[config.mk]
export PLATFORM = ihp-sg13g2
export DESIGN_NAME = bcd_serial_sub_ctrl
export DESIGN_NICKNAME = d
export VERILOG_FILES = /design/src/rtl/bcd_pkg.sv /design/src/rtl/bcd_digit_sub.sv /design/src/rtl/bcd_serial_sub_ctrl.sv
export SDC_FILE = /design/constraint.sdc
export NUM_CORES = 1
export LEC_CHECK = 0
export BUFFER_PORTS_ARGS = -buffer_cell sg13g2_buf_4
export CORE_ASPECT_RATIO = 0.6
export CORE_MARGIN = 18
export CORE_UTILIZATION = 40
export DETAILED_ROUTE_END_ITERATION = 16
export GPL_ROUTABILITY_DRIVEN = 0
export SYNTH_ARGS = -nofsm -noshare
export SYNTH_HDL_FRONTEND = slang
export SYNTH_SLANG_ARGS = --single-unit
[constraint.sdc]
create_clock -name clk -period 2.4 [get_ports clk]
set_clock_uncertainty 0.2 [all_clocks]
set_input_delay 0.72 -clock clk [delete_from_list [all_inputs] [get_ports clk]]
set_output_delay 0.72 -clock clk [all_outputs]
set_load 0.1 [all_outputs]
[src/rtl/bcd_pkg.sv]
// Shared types and helpers for the serial BCD subtract sequencer.
// Holds the controller state encoding and digit validity check.
package bcd_pkg;

  typedef enum logic [1:0] {
    IDLE,
    SUB,
    COMP,
    DONE
  } state_t;

  localparam int         BCD_W   = 4;
  localparam logic [3:0] BCD_MAX = 4'd9;

  function automatic logic is_bcd(
    input logic [BCD_W-1:0] digit
  );
    return digit <= BCD_MAX;
  endfunction

endpackage

[src/rtl/bcd_digit_sub.sv]
// Single BCD digit subtract-with-borrow slice.
// A negative raw difference is folded back into 0..9 with +10.
module bcd_digit_sub
  import bcd_pkg::*;
(
  input  logic [BCD_W-1:0] i_a,
  input  logic [BCD_W-1:0] i_b,
  input  logic             i_bin,
  output logic [BCD_W-1:0] o_d,
  output logic             o_bout
);

  logic [BCD_W:0] w_raw;

  always_comb begin
    w_raw  = {1'b0, i_a} - {1'b0, i_b}
           - {{BCD_W{1'b0}}, i_bin};
    o_bout = w_raw[BCD_W];
    o_d    = o_bout
           ? w_raw[BCD_W-1:0] + BCD_W'(10)
           : w_raw[BCD_W-1:0];
  end

endmodule

[src/rtl/bcd_serial_sub_ctrl.sv]
// Digit-serial |A-B| sequencer sharing one BCD slice, LSD first.
// A negative raw result gets a second ten's-complement pass.
module bcd_serial_sub_ctrl
  import bcd_pkg::*;
#(
  parameter int DIGITS = 4
) (
  input  logic                    clk,
  input  logic                    reset,
  input  logic                    start,
  input  logic [BCD_W*DIGITS-1:0] a,
  input  logic [BCD_W*DIGITS-1:0] b,
  output logic                    ready,
  output logic                    done,
  output logic [BCD_W*DIGITS-1:0] diff,
  output logic                    neg,
  output logic                    err
);

  localparam int IW = (DIGITS > 1) ? $clog2(DIGITS) : 1;
  localparam logic [IW-1:0] LAST = IW'(DIGITS - 1);

  state_t                    r_state;
  state_t                    w_nxt;
  logic [IW-1:0]             r_idx;
  logic                      r_borrow;
  logic [BCD_W*DIGITS-1:0]   r_a;
  logic [BCD_W*DIGITS-1:0]   r_b;
  logic [BCD_W*DIGITS-1:0]   r_diff;
  logic                      r_neg;
  logic                      r_err;
  logic                      r_done;

  logic                      w_bad;
  logic                      w_last;
  logic                      w_comp;
  logic [BCD_W-1:0]          w_sa;
  logic [BCD_W-1:0]          w_sb;
  logic [BCD_W-1:0]          w_d;
  logic                      w_bout;

  always_comb begin
    w_bad = 1'b0;
    for (int i = 0; i < DIGITS; i++) begin
      if (!is_bcd(a[i*BCD_W +: BCD_W]) ||
          !is_bcd(b[i*BCD_W +: BCD_W]))
        w_bad = 1'b1;
    end
  end

  // COMP pass feeds 0 - r[idx] through the same slice
  assign w_comp = (r_state == COMP);
  assign w_last = (r_idx == LAST);
  assign w_sa   = w_comp ? '0
                : r_a[r_idx*BCD_W +: BCD_W];
  assign w_sb   = w_comp ? r_diff[r_idx*BCD_W +: BCD_W]
                : r_b[r_idx*BCD_W +: BCD_W];

  bcd_digit_sub u_slice (
    .i_a    (w_sa),
    .i_b    (w_sb),
    .i_bin  (r_borrow),
    .o_d    (w_d),
    .o_bout (w_bout)
  );

  always_ff @(posedge clk) begin
    if (reset) r_state <= IDLE;
    else       r_state <= w_nxt;
  end

  always_comb begin
    w_nxt = r_state;
    unique case (r_state)
      IDLE, DONE: if (start) w_nxt = SUB;
      SUB: begin
        if (r_err)       w_nxt = DONE;
        else if (w_last) w_nxt = w_bout ? COMP : DONE;
      end
      COMP: if (w_last) w_nxt = DONE;
      default: w_nxt = IDLE;
    endcase
  end

  always_ff @(posedge clk) begin
    if (reset) begin
      r_idx    <= '0;
      r_borrow <= 1'b0;
      r_a      <= '0;
      r_b      <= '0;
      r_diff   <= '0;
      r_neg    <= 1'b0;
      r_err    <= 1'b0;
      r_done   <= 1'b0;
    end else begin
      r_done <= (w_nxt == DONE) && (r_state != DONE);
      unique case (r_state)
        IDLE, DONE: begin
          if (start) begin
            r_a      <= a;
            r_b      <= b;
            r_idx    <= '0;
            r_borrow <= 1'b0;
            r_diff   <= '0;
            r_neg    <= 1'b0;
            r_err    <= w_bad;
          end
        end
        SUB, COMP: begin
          if (!r_err) begin
            r_diff[r_idx*BCD_W +: BCD_W] <= w_d;
            if (w_last) begin
              r_idx    <= '0;
              r_borrow <= 1'b0;
              r_neg    <= w_comp;
            end else begin
              r_idx    <= r_idx + 1'b1;
              r_borrow <= w_bout;
            end
          end
        end
        default: ;
      endcase
    end
  end

  assign ready = (r_state == IDLE) || (r_state == DONE);
  assign done  = r_done;
  assign diff  = r_diff;
  assign neg   = r_neg;
  assign err   = r_err;

endmodule

# [Word level (Yosys, flattened, before mapping)]
# Index checks and enable logic that the tools add are counted.
[totals] reg_bits=56 elab_cells=84
[op_classes] n_lt_le_gt_ge=8 n_mux=28 n_shift=5 add_sub_neg=5 eq_ne=9 n_reduce_logical=20
[ops] op="16-bit by 5-bit indexed part select with 4-bit output" count=3
[ops] op="4-bit negator with 34-bit output" count=1
[ops] op="4-bit by 34-bit variable shift with 16-bit output (first input constant)" count=1
[ops] op="4-bit by 34-bit indexed part select with 16-bit output" count=1
[ops] op="4-bit <= comparator (second input constant)" count=8
[ops] op="16-bit 2-to-1 mux" count=2
[ops] op="16-bit case mux with 2 select lines" count=1
[ops] op="16-bit bitwise mux" count=1
[ops] op="2-bit 2-to-1 mux" count=7
[ops] op="4-bit 2-to-1 mux" count=3
[ops] op="1-bit 2-to-1 mux" count=10
[ops] op="2-bit equality test (second input constant)" count=4
[ops] op="1-bit logical NOT" count=8
[ops] op="2-bit inequality test (second input constant)" count=4
[ops] op="2-bit case mux with 3 select lines" count=1
[ops] op="1-bit logical OR" count=5
[ops] op="4-bit by 4-bit subtractor with 5-bit output" count=1
[ops] op="5-bit by 1-bit subtractor with 5-bit output" count=1
[ops] op="4-bit adder (second input constant)" count=1
[ops] op="1-bit case mux with 2 select lines" count=2
[ops] op="2-bit case mux with 2 select lines" count=1
[ops] op="2-bit AND reduction" count=2
[ops] op="2-bit OR reduction" count=2
[ops] op="3-bit AND reduction" count=1
[ops] op="4 further kinds" count=4

# [Longest topological paths before layout]
# Gate-level depths: netlist of the first run.
[depth] depth_word=10 mapped_depth=10 ltp_nobuf=8

# [Hierarchy]
# From an unflattened synthesis of the first run, not the netlist that was laid out.
[hier_totals] cells_unflattened=350 area_unflattened_um2=6045.5
[by_module_without_submodules] module="bcd_serial_sub_ctrl" cells_each=303 area_each_um2=5532.1 instances=1 seq_area_each_um2=2743.4
[by_module_without_submodules] module="bcd_digit_sub" cells_each=47 area_each_um2=513.5 instances=1 seq_area_each_um2=0.0

# [Least setup slack after synthesis of the first run]
# Ideal clock, no wire load.
[synth_path] path_kind="register to register" from="reg r_state[1]" to="reg r_diff[0], in the netlist diff[0]" path_stages_with_launch=10 required_ns=2.083 slack_ns=0.289 arrival_time_ns=1.794 n_path_buf=1 period_less_slack_ns=2.111 cell_sequence="dfrbpq_1 -> nor2b_1 -> buf_2 -> nor2_1 -> or2_1 -> nor2_1 -> nand2_1 -> nand3_1 -> o21ai_1 -> and2_1"
[synth_via] elab_chain_len=10
[synth_rtl] item="from (decl)" line="bcd_serial_sub_ctrl.sv:23" rtl="state_t r_state;"
[synth_rtl] item="from (signal assigned)" line="bcd_serial_sub_ctrl.sv:69" rtl="else r_state <= w_nxt;"
[synth_rtl] item="2-bit equality test" line="bcd_serial_sub_ctrl.sv:52, bcd_serial_sub_ctrl.sv:97"
[synth_rtl] item="4-bit 2-to-1 mux, on equally long branches" line="bcd_serial_sub_ctrl.sv:54, bcd_serial_sub_ctrl.sv:56"
[synth_rtl] item="4-bit by 4-bit subtractor with 5-bit output" line="bcd_digit_sub.sv:16" rtl="w_raw = {1'b0, i_a} - {1'b0, i_b}"
[synth_rtl] item="5-bit by 1-bit subtractor with 5-bit output" line="bcd_digit_sub.sv:17" rtl="- {{BCD_W{1'b0}}, i_bin};"
[synth_rtl] item="4-bit adder" line="bcd_digit_sub.sv:20" rtl="? w_raw[BCD_W-1:0] + BCD_W'(10)"
[synth_rtl] item="4-bit 2-to-1 mux" line="bcd_digit_sub.sv:20"
[synth_rtl] item="4-bit by 34-bit indexed part select with 16-bit output" line="bcd_serial_sub_ctrl.sv:111" rtl="r_diff[r_idx*BCD_W +: BCD_W] <= w_d;"
[synth_rtl] item="16-bit bitwise mux" line="bcd_serial_sub_ctrl.sv:111"
[synth_rtl] item="16-bit 2-to-1 mux" line="bcd_serial_sub_ctrl.sv:110" rtl="if (!r_err) begin"
[synth_rtl] item="16-bit case mux with 2 select lines" line="bcd_serial_sub_ctrl.sv:97" rtl="unique case (r_state)"
[synth_rtl] item="to (signal, indexed assignment)" line="bcd_serial_sub_ctrl.sv:111"
[synth_rtl] item="to (decl)" line="bcd_serial_sub_ctrl.sv:29" rtl="logic [BCD_W*DIGITS-1:0] r_diff;"
# Several ways; a longest one is shown, not always the timed one. The select of a mux whose other input is x is not followed.
# A chain may end at the register's enable or synchronous reset.

# [Final worst setup path of the first run]
[layout_path] from="reg r_idx[0]" to="reg r_diff[1], in the netlist diff[1]"
[layout_via] elab_chain_len=10
[layout_rtl] item="from (decl)" line="bcd_serial_sub_ctrl.sv:25" rtl="logic [IW-1:0] r_idx;"
[layout_rtl] item="from (signal assigned)" line="bcd_serial_sub_ctrl.sv:117" rtl="r_idx <= r_idx + 1'b1;"
[layout_rtl] item="16-bit by 5-bit indexed part select with 4-bit output, on equally long branches" line="bcd_serial_sub_ctrl.sv:55, bcd_serial_sub_ctrl.sv:56, bcd_serial_sub_ctrl.sv:57"
[layout_rtl] item="4-bit 2-to-1 mux, on equally long branches" line="bcd_serial_sub_ctrl.sv:54, bcd_serial_sub_ctrl.sv:56"
[layout_rtl] item="4-bit by 4-bit subtractor with 5-bit output" line="bcd_digit_sub.sv:16"
[layout_rtl] item="5-bit by 1-bit subtractor with 5-bit output" line="bcd_digit_sub.sv:17"
[layout_rtl] item="4-bit adder" line="bcd_digit_sub.sv:20"
[layout_rtl] item="4-bit 2-to-1 mux" line="bcd_digit_sub.sv:20"
[layout_rtl] item="4-bit by 34-bit indexed part select with 16-bit output" line="bcd_serial_sub_ctrl.sv:111"
[layout_rtl] item="16-bit bitwise mux (*)" line="bcd_serial_sub_ctrl.sv:111"
[layout_rtl] item="16-bit 2-to-1 mux (*)" line="bcd_serial_sub_ctrl.sv:110"
[layout_rtl] item="16-bit case mux with 2 select lines (*)" line="bcd_serial_sub_ctrl.sv:97"
# Mark *: on every way between the ends. The rest lies on a longest branch, timed or not. The select of a mux whose other input is x is not followed.

==> flow_metrics.py, run 1 <==
metrics = {
    "finish": {
        "finalNetCount": 550,
        "regArea_um2": 2743,
        "layout_commonest_cell": "nand2_1",
        "drive_above_1_share_pct": 13.45,
        "final_cell_mix": "76 x nand2_1, 56 x dfrbpq_1, 56 x tiehi, 55 x buf_4, 45 x a21oi_1",
        "fill_cells": 867,
        "area_growth_pct": 23.22,
        "diodes": 0,
        "stdcell_count": 513,
        "multi_input_area_um2": 2987,
    },
    "power": {
        "clock_power_share_pct": 21.5,
        "power_mw": 2.317,
        "power.density_nw_per_um2": 311.8,
        "p_leak_nw": 458.4,
        "peakVddDrop_mv": 6.410,
        "p_switching_mw": 0.5244,
        "combPwrFrac_pct": 19.8,
        "switching_share_pct": 22.63,
        "p_seq_share_pct": 58.7,
        "internal_power_mw": 1.792,
    },
    "outcome": {
        "status": "completed",
    },
    "global_route": {
        "grt_max_degree": 9,
        "antenna_found_initial": 0,
        "grt_usage_pct": 6.926,
        "grt_pass1_vias": 3313,
        "grt-ovfl-total": 0,
        "grt_pass1_wl_um": 20480,
    },
    "routing": {
        "dr.max_layer_used": "Metal5",
        "drt_iter0_markers": 184,
        "vias": 3024,
        "detail-route-antenna-nets": 0,
        "wl_metal3_um": 6334,
        "drt-wirelength-per-cell_um": 25.26,
        "firstDrtPassIters": 4,
        "wirelength_um": 12960,
        "viasPerCell": 5.895,
        "route.metal4.wl_um": 161,
        "wl_metal2_um": 6332,
        "drc": 0,
    },
    "clock_network": {
        "cts_made_buffers": 9,
        "cts_sinks": 56,
        "cts_tree": "done",
        "clk_path_buf_depth": 2,
        "clock_latency_ns": 0.18,
        "path_clk_slew_ns": 0.03,
        "cts_root_buffer": "buf_8",
        "h-tree-depth": 3,
        "cts_hold_buffers": 0,
    },
    "setup_path": {
        "crit_fanout": 8,
        "worstSetupPathType": "reg -> reg",
        "critPathArrivalTime_ns": 2.13,
        "endpoint_kind": "flip-flop",
        "start_kind": "flip-flop",
        "r2r_cells": 9,
        "critPathRequiredTime_ns": 2.27,
    },
    "sta": {
        "period_share_pct": 94.31,
        "tns_ns": 0,
        "relSlewSlack_pct": 85.60,
        "post-route-min-period_ns": 2.263,
        "final-hold-violation-count": 0,
        "rsz0062_at_grt": "no",
        "fanout_violations": 0,
        "finalSetupViolCount": 0,
        "worst_pin_slew_ns": 0.3611,
        "fmax_ghz": 0.4418,
        "maxSlewViolCount": 0,
    },
    "die": {
        "die_area_um2": 25500,
        "io_pins": 55,
        "row_count": 24,
        "taps": 0,
        "start_util_pct": 42.10,
        "die-width_um": 194.5,
        "die_h_um": 131.1,
        "core-area_um2": 14330,
    },
    "logic_synthesis": {
        "synth_top_area_share_pct": 45.49,
        "yosys_warnings": 1,
        "ys_ff_latch": 56,
        "yosysTopAreaCell": "dfrbpq_1",
        "synthesis.area_um2": 6031,
        "synth_ff_type": "dfrbpq_1",
        "ys_top_cells_by_area": "dfrbpq_1 45%, nand2_1 9.1%, a21oi_1 6.8%",
        "ys_seq_area_share_pct": 45.49,
        "syn_inst": 385,
        "ys_types": 31,
        "synth_area_per_cell_um2": 15.67,
    },
    "min_path": {
        "worstHoldPathType": "reg -> reg",
        "hold_depth": 2,
    },
    "place": {
        "placed_cells_incl_taps": 502,
        "dpl.hpwl_um": 10800,
        "place.port_buffers": 54,
    },
    "job": {
        "drv_cap": 0,
    },
}
-- worst max-delay path: stages, from the launching register on --
cell      delay (ns)
dfrbpq_1        0.26
buf_2           0.19
inv_2           0.12
mux4_1          0.31
a21oi_1         0.18
a221oi_1        0.22
a21o_1          0.20
xnor2_1         0.25
o21ai_1         0.12
and2_1          0.09
-- cells in the mapped netlist, types with 4 or more instances --
cell	instances
inv_1	7
a221oi_1	4
nand3_1	23
buf_1	17
nor2b_1	8
nor3_1	8
nand2b_1	17
nor2_1	23
xnor2_1	4
o21ai_1	32
a21o_1	7
mux4_1	10
a21oi_1	45
nand4_1	5
nand2_1	76
mux2_1	5
and4_1	4
dfrbpq_1	56
and2_1	12
-- stage by stage --
stage                     hold slack [ns]  util (%)  worst slack [ns]  cell area, um2
after global placement            0.09373     50.27           0.01195            7201
after detailed placement          0.09574     50.27         -0.005714            7201
after global routing               0.1108     51.87          0.007301            7432
after floorplan                   0.07725         -            0.2892            6430
final                              0.1028     51.87            0.1365            7432
after CTS                          0.1044     51.80           0.06816            7421
-- state kept, by name (all words and copies together) (netlist names) --
signal and cells:
err 1, r_a 16, diff 16, done 1, r_borrow 1, r_state 2, r_b 16, r_idx 2
neg 1
-- per-layer routing --
layer,up-vias,GRT usage (%)
Metal5,-,0.1748
Metal4,13,0.01750
Metal3,53,12.56
Metal2,1355,15.19
Metal1,1603,-
-- layout make-up --
| type | instances | share of cell area, % |
|---|---|---|
| clock buffers | 9 | 2.856 |
| inverters | 8 | 0.6104 |
| multi-input cells | 297 | 40.19 |
| flip-flops and latches | 56 | 36.91 |
| tie cells | 56 | 5.469 |
| repair buffers | 87 | 13.96 |
-- final timing paths --
check,start,to,slack (ns)
min,r_b[12],r_b[12],0.10
max reg2reg,r_idx[0],diff[1],0.14
min reg2reg,r_b[12],r_b[12],0.10
max,r_idx[0],diff[1],0.14
-- timing repair --
item	4_1_cts	5_1_grt
resized for setup	0	1
pin swaps	1	2
setup buffers	1	1
endpoints found under the setup margin	1	10
-- power groups by stage --
stage / Combinational, mW / Sequential (mW) / Clock, mW
finish: 0.459 / 1.36 / 0.499
global route: 0.494 / 1.36 / 0.545
CTS: 0.446 / 1.36 / 0.513
detailed placement: 0.443 / 1.37 / 0
global placement: 0.439 / 1.37 / 0
floorplan: 0.283 / 1.40 / 0
-- cells by family (layout without fill, tap and decap cells) --
logic type / after synthesis / in the layout / synth area share [%]
AOI/OAI and AO/OA: 91 / 91 / 14.56
DFF: 56 / 56 / 45.49
xor gates and xnor gates: 6 / 6 / 1.444
and+or+nand+nor: 185 / 185 / 25.69
other: 1 / 56 / 0.1203
muxes: 15 / 15 / 7.822
buffers and inverters: 31 / 104 / 4.874
Note: power is estimated with default switching activity, not from simulation.
==> inputs of run 2 (changes only) <==
--- a/config.mk
+++ b/config.mk
@@ -6,11 +6,15 @@
 export NUM_CORES = 1
 export LEC_CHECK = 0
 export BUFFER_PORTS_ARGS = -buffer_cell sg13g2_buf_4
+export CELL_PAD_IN_SITES_DETAIL_PLACEMENT = 0
+export CELL_PAD_IN_SITES_GLOBAL_PLACEMENT = 1
 export CORE_ASPECT_RATIO = 0.6
 export CORE_MARGIN = 18
 export CORE_UTILIZATION = 40
 export DETAILED_ROUTE_END_ITERATION = 16
 export GPL_ROUTABILITY_DRIVEN = 0
+export PLACE_DENSITY_LB_ADDON = 0.1
+export SKIP_CTS_REPAIR_TIMING = 1
 export SYNTH_ARGS = -nofsm -noshare
 export SYNTH_HDL_FRONTEND = slang
 export SYNTH_SLANG_ARGS = --single-unit
==> flow_metrics.py, run 2 (same netlist as run 1, synthesis figures left out) <==
metrics = {
    "sta": {
        "post-route-min-period_ns": 2.280,
        "fin_hold_ws_ns": 0.1017,
        "worst_pin_slew_ns": 0.3234,
        "fanout_violations": 0,
        "tns_ns": 0,
        "finalSetupViolCount": 0,
        "relSlewSlack_pct": 87.10,
        "fmax_ghz": 0.4386,
        "rsz0062_at_grt": "no",
        "final-hold-violation-count": 0,
        "period_share_pct": 95.00,
        "setup_ws_ns": 0.1199,
        "maxSlewViolCount": 0,
    },
    "power": {
        "switching_share_pct": 22.65,
        "clock_power_share_pct": 21.7,
        "p_leak_nw": 463.8,
        "power_mw": 2.322,
        "internal_power_mw": 1.796,
        "p_seq_share_pct": 58.6,
        "combPwrFrac_pct": 19.7,
        "peakVddDrop_mv": 2.346,
        "p_switching_mw": 0.5260,
        "power.density_nw_per_um2": 310.9,
    },
    "clock_network": {
        "path_clk_slew_ns": 0.03,
        "h-tree-depth": 3,
        "cts_tree": "done",
        "clk_path_buf_depth": 2,
        "cts_sinks": 56,
        "clock_latency_ns": 0.18,
        "cts_root_buffer": "buf_8",
        "cts_made_buffers": 9,
    },
    "global_route": {
        "grt_max_degree": 9,
        "grt_pass1_vias": 3221,
        "grt-ovfl-total": 0,
        "grt_pass1_wl_um": 21100,
        "antenna_found_initial": 0,
        "grt_usage_pct": 7.127,
    },
    "die": {
        "taps": 0,
        "row_count": 24,
        "die_h_um": 131.1,
        "start_util_pct": 42.10,
        "core-area_um2": 14330,
        "io_pins": 55,
        "die_area_um2": 25500,
        "die-width_um": 194.5,
    },
    "setup_path": {
        "cpMaxStageDelayCell": "dfrbpq_1",
        "worstSetupPathType": "reg -> reg",
        "slowest_delay_ns": 0.30,
        "critPathRequiredTime_ns": 2.26,
        "endpoint_kind": "flip-flop",
        "r2r_cells": 9,
        "crit_path_cell_trace": "buf_1 -> inv_2 -> mux4_1 -> a21oi_1 -> a221oi_1 -> a21o_1 -> xnor2_1 -> o21ai_1 -> and2_1",
        "crit_fanout": 6,
        "start_kind": "flip-flop",
        "critPathArrivalTime_ns": 2.14,
    },
    "routing": {
        "viasPerCell": 5.767,
        "firstDrtPassIters": 4,
        "drc": 0,
        "wl_metal3_um": 6941,
        "dr.max_layer_used": "Metal4",
        "wirelength_um": 13440,
        "drt-wirelength-per-cell_um": 26.10,
        "vias": 2970,
        "route.metal4.wl_um": 99,
        "detail-route-antenna-nets": 0,
        "wl_metal2_um": 6401,
        "drt_iter0_markers": 113,
    },
    "finish": {
        "utilization_pct": 52.13,
        "fill_cells": 846,
        "final_cell_mix": "76 x nand2_1, 56 x dfrbpq_1, 56 x tiehi, 55 x buf_4, 45 x a21oi_1",
        "layout_commonest_cell": "nand2_1",
        "finalNetCount": 552,
        "diodes": 0,
        "drive_above_1_share_pct": 14.17,
        "area_growth_pct": 23.83,
    },
    "job": {
        "drv_cap": 0,
    },
    "place": {
        "dp_slack_ns": 0.07351,
        "dpl.hpwl_um": 11190,
        "place.port_buffers": 54,
    },
    "min_path": {
        "worstHoldPathType": "reg -> reg",
        "hold_depth": 2,
    },
    "outcome": {
        "status": "completed",
    },
}
run 2: cell count changes in the layout (fill, tap and decap cells not counted):
cell,before,now
buf_1,28,26
buf_2,4,7
buf_8,9,10
run 2: power by group through the flow:
stage | clock, mW | combinational, mW | sequential [mW]
global placement | 0 | 0.449 | 1.37
CTS | 0.524 | 0.450 | 1.36
floorplan | 0 | 0.283 | 1.40
detailed placement | 0 | 0.449 | 1.37
finish | 0.504 | 0.457 | 1.36
global route | 0.555 | 0.498 | 1.37
run 2: path summary, 6_finish.rpt:
path / from / to / slack [ns]
worst max-delay path: r_idx[0] / diff[13] / 0.12
worst min-delay path: r_a[13] / r_a[13] / 0.10
worst max register to register: r_idx[0] / diff[13] / 0.12
worst min register to register: r_a[13] / r_a[13] / 0.10
run 2: worst max-delay path: cells and delay by family (launching register included):
| kind | cells | cell delay (ns) |
|---|---|---|
| buf+inv | 2 | 0.34 |
| compound gates | 4 | 0.70 |
| flops | 1 | 0.30 |
| simple gates | 1 | 0.12 |
| xor+xnor | 1 | 0.20 |
| mux | 1 | 0.30 |
run 2: cell type report:
class                      count  area (um2)  share of cell area [%]
multi-input combinational    297        2987                   39.99
sequential                    56        2743                   36.73
timing repair buffer          89        1074                   14.38
tie                           56       406.4                   5.442
clock buffer                   9       212.3                   2.843
inverter                       8       45.36                  0.6074
run 2: metrics by stage:
| step | std cells | area (um2) |
|---|---|---|
| after floorplan | 440 | 6430 |
| after global placement | 504 | 7239 |
| after detailed placement | 504 | 7239 |
| after CTS | 513 | 7452 |
| after global routing | 515 | 7468 |
| final | 515 | 7468 |
run 2: routing by layer:
metal	global-route usage [%]	up-vias
Metal5	0	-
Metal4	0	0
Metal3	13.32	26
Metal2	15.37	1344
Metal1	-	1600
==> inputs of run 3 (changes only) <==
--- a/config.mk
+++ b/config.mk
@@ -10,7 +10,7 @@
 export CELL_PAD_IN_SITES_GLOBAL_PLACEMENT = 1
 export CORE_ASPECT_RATIO = 0.6
 export CORE_MARGIN = 18
-export CORE_UTILIZATION = 40
+export CORE_UTILIZATION = 45
 export DETAILED_ROUTE_END_ITERATION = 16
 export GPL_ROUTABILITY_DRIVEN = 0
 export PLACE_DENSITY_LB_ADDON = 0.1
==> flow_metrics.py, run 3 (same netlist as run 1, synthesis figures left out) <==
metrics = {
    "clock_network": {
        "cts_made_buffers": 9,
        "cts_root_buffer": "buf_8",
        "cts_tree": "done",
        "clock_latency_ns": 0.18,
        "h-tree-depth": 3,
        "path_clk_slew_ns": 0.03,
        "clk_path_buf_depth": 2,
        "cts_sinks": 56,
    },
    "die": {
        "row_count": 23,
        "core-area_um2": 12940,
        "taps": 0,
        "io_pins": 55,
        "die_h_um": 125.7,
        "start_util_pct": 46.62,
        "die-width_um": 185.5,
        "die_area_um2": 23310,
    },
    "min_path": {
        "worstHoldPathType": "reg -> reg",
        "hold_depth": 2,
        "min_to": "r_b[0]",
        "hold_start": "r_b[0]",
    },
    "sta": {
        "fanout_violations": 0,
        "period_share_pct": 93.20,
        "worst_pin_slew_ns": 0.3285,
        "final-hold-violation-count": 0,
        "fmax_ghz": 0.4471,
        "post-route-min-period_ns": 2.237,
        "tns_ns": 0,
        "setup_ws_ns": 0.1633,
        "relSlewSlack_pct": 86.90,
        "finalSetupViolCount": 0,
        "fin_hold_ws_ns": 0.1018,
        "maxSlewViolCount": 0,
    },
    "finish": {
        "area_growth_pct": 23.50,
        "multi_input_area_um2": 2987,
        "regArea_um2": 2743,
        "drive_above_1_share_pct": 13.42,
        "diodes": 0,
        "fill_cells": 715,
        "finalNetCount": 551,
        "final_cell_mix": "76 x nand2_1, 56 x dfrbpq_1, 56 x tiehi, 54 x buf_4, 45 x a21oi_1",
        "layout_commonest_cell": "nand2_1",
    },
    "routing": {
        "detail-route-antenna-nets": 0,
        "dr.max_layer_used": "Metal5",
        "drt-wirelength-per-cell_um": 25.84,
        "vias": 3013,
        "wl_metal2_um": 6434,
        "wirelength_um": 13280,
        "drt_iter0_markers": 128,
        "wl_metal3_um": 6645,
        "viasPerCell": 5.862,
        "route.metal4.wl_um": 199,
        "drc": 0,
        "firstDrtPassIters": 4,
    },
    "setup_path": {
        "critPathArrivalTime_ns": 2.10,
        "critPathRequiredTime_ns": 2.26,
        "rrSetupSlack_ns": 0.16,
        "r2r_cells": 9,
        "endpoint_kind": "flip-flop",
        "crit_fanout": 8,
        "r2r-end": "diff[6]",
        "start_kind": "flip-flop",
        "r2r_start": "r_idx[0]",
        "worstSetupPathType": "reg -> reg",
    },
    "place": {
        "dpl.hpwl_um": 10970,
        "place.port_buffers": 54,
        "dp_slack_ns": 0.1644,
    },
    "global_route": {
        "grt_pass1_vias": 3300,
        "grt-ovfl-total": 0,
        "grt_usage_pct": 8.139,
        "grt_pass1_wl_um": 21200,
        "grt_max_degree": 9,
        "antenna_found_initial": 0,
    },
    "outcome": {
        "status": "completed",
    },
    "job": {
        "drv_cap": 0,
    },
    "power": {
        "peakVddDrop_mv": 3.741,
        "power.density_nw_per_um2": 312.1,
        "p_leak_nw": 380.1,
    },
}
-- run 3: cell type report --
| type | instances | share of cell area, % |
|---|---|---|
| clock buffers | 9 | 2.850 |
| inverters | 8 | 0.6090 |
| multi-input cells | 297 | 40.10 |
| flip-flops and latches | 56 | 36.83 |
| tie cells | 56 | 5.457 |
| repair buffers | 88 | 14.15 |
-- run 3: per-stage QoR --
stage	utilization, %	std cells	power (mW)	instance area, um2
4_1_cts	57.50	513	2.327	7439
5_1_grt	57.57	514	2.418	7448
3_5_place_dp	55.86	504	1.820	7227
3_3_place_gp	55.86	504	1.814	7227
6_report	57.57	514	2.325	7448
2_1_floorplan	-	440	1.685	6430
-- run 3: worst max-delay path by stage --
stage          startpoint       to  slack [ns]  cells after the start
2_1_floorplan  r_state[1]  diff[0]        0.29                      9
3_3_place_gp   r_state[1]  diff[9]        0.26                      9
3_5_place_dp     r_idx[0]  diff[6]        0.16                      8
4_1_cts          r_idx[0]  diff[6]        0.15                      8
5_1_grt          r_idx[0]  diff[6]     -0.0005                      9
6_report         r_idx[0]  diff[6]        0.16                      9
-- run 3: critical path: stages (launching register included) --
cell and delay, ns:
dfrbpq_1 0.34, mux4_1 0.31, nand2b_1 0.14, a22oi_1 0.19, a21oi_1 0.17, nor2_1 0.18, mux2_1 0.21, a221oi_1 0.18
buf_2 0.14, o21ai_1 0.06
-- run 3: power by group --
part	internal (mW)	switching, mW
Sequential	1.33	0.0307
Combinational	0.188	0.269
Clock	0.276	0.229
Total	1.80	0.529
-- run 3: per-layer routing --
layer | vias up | GRT usage [%]
Metal1 | 1600 | -
Metal5 | - | 0
Metal2 | 1363 | 17.95
Metal3 | 48 | 14.87
Metal4 | 2 | 0
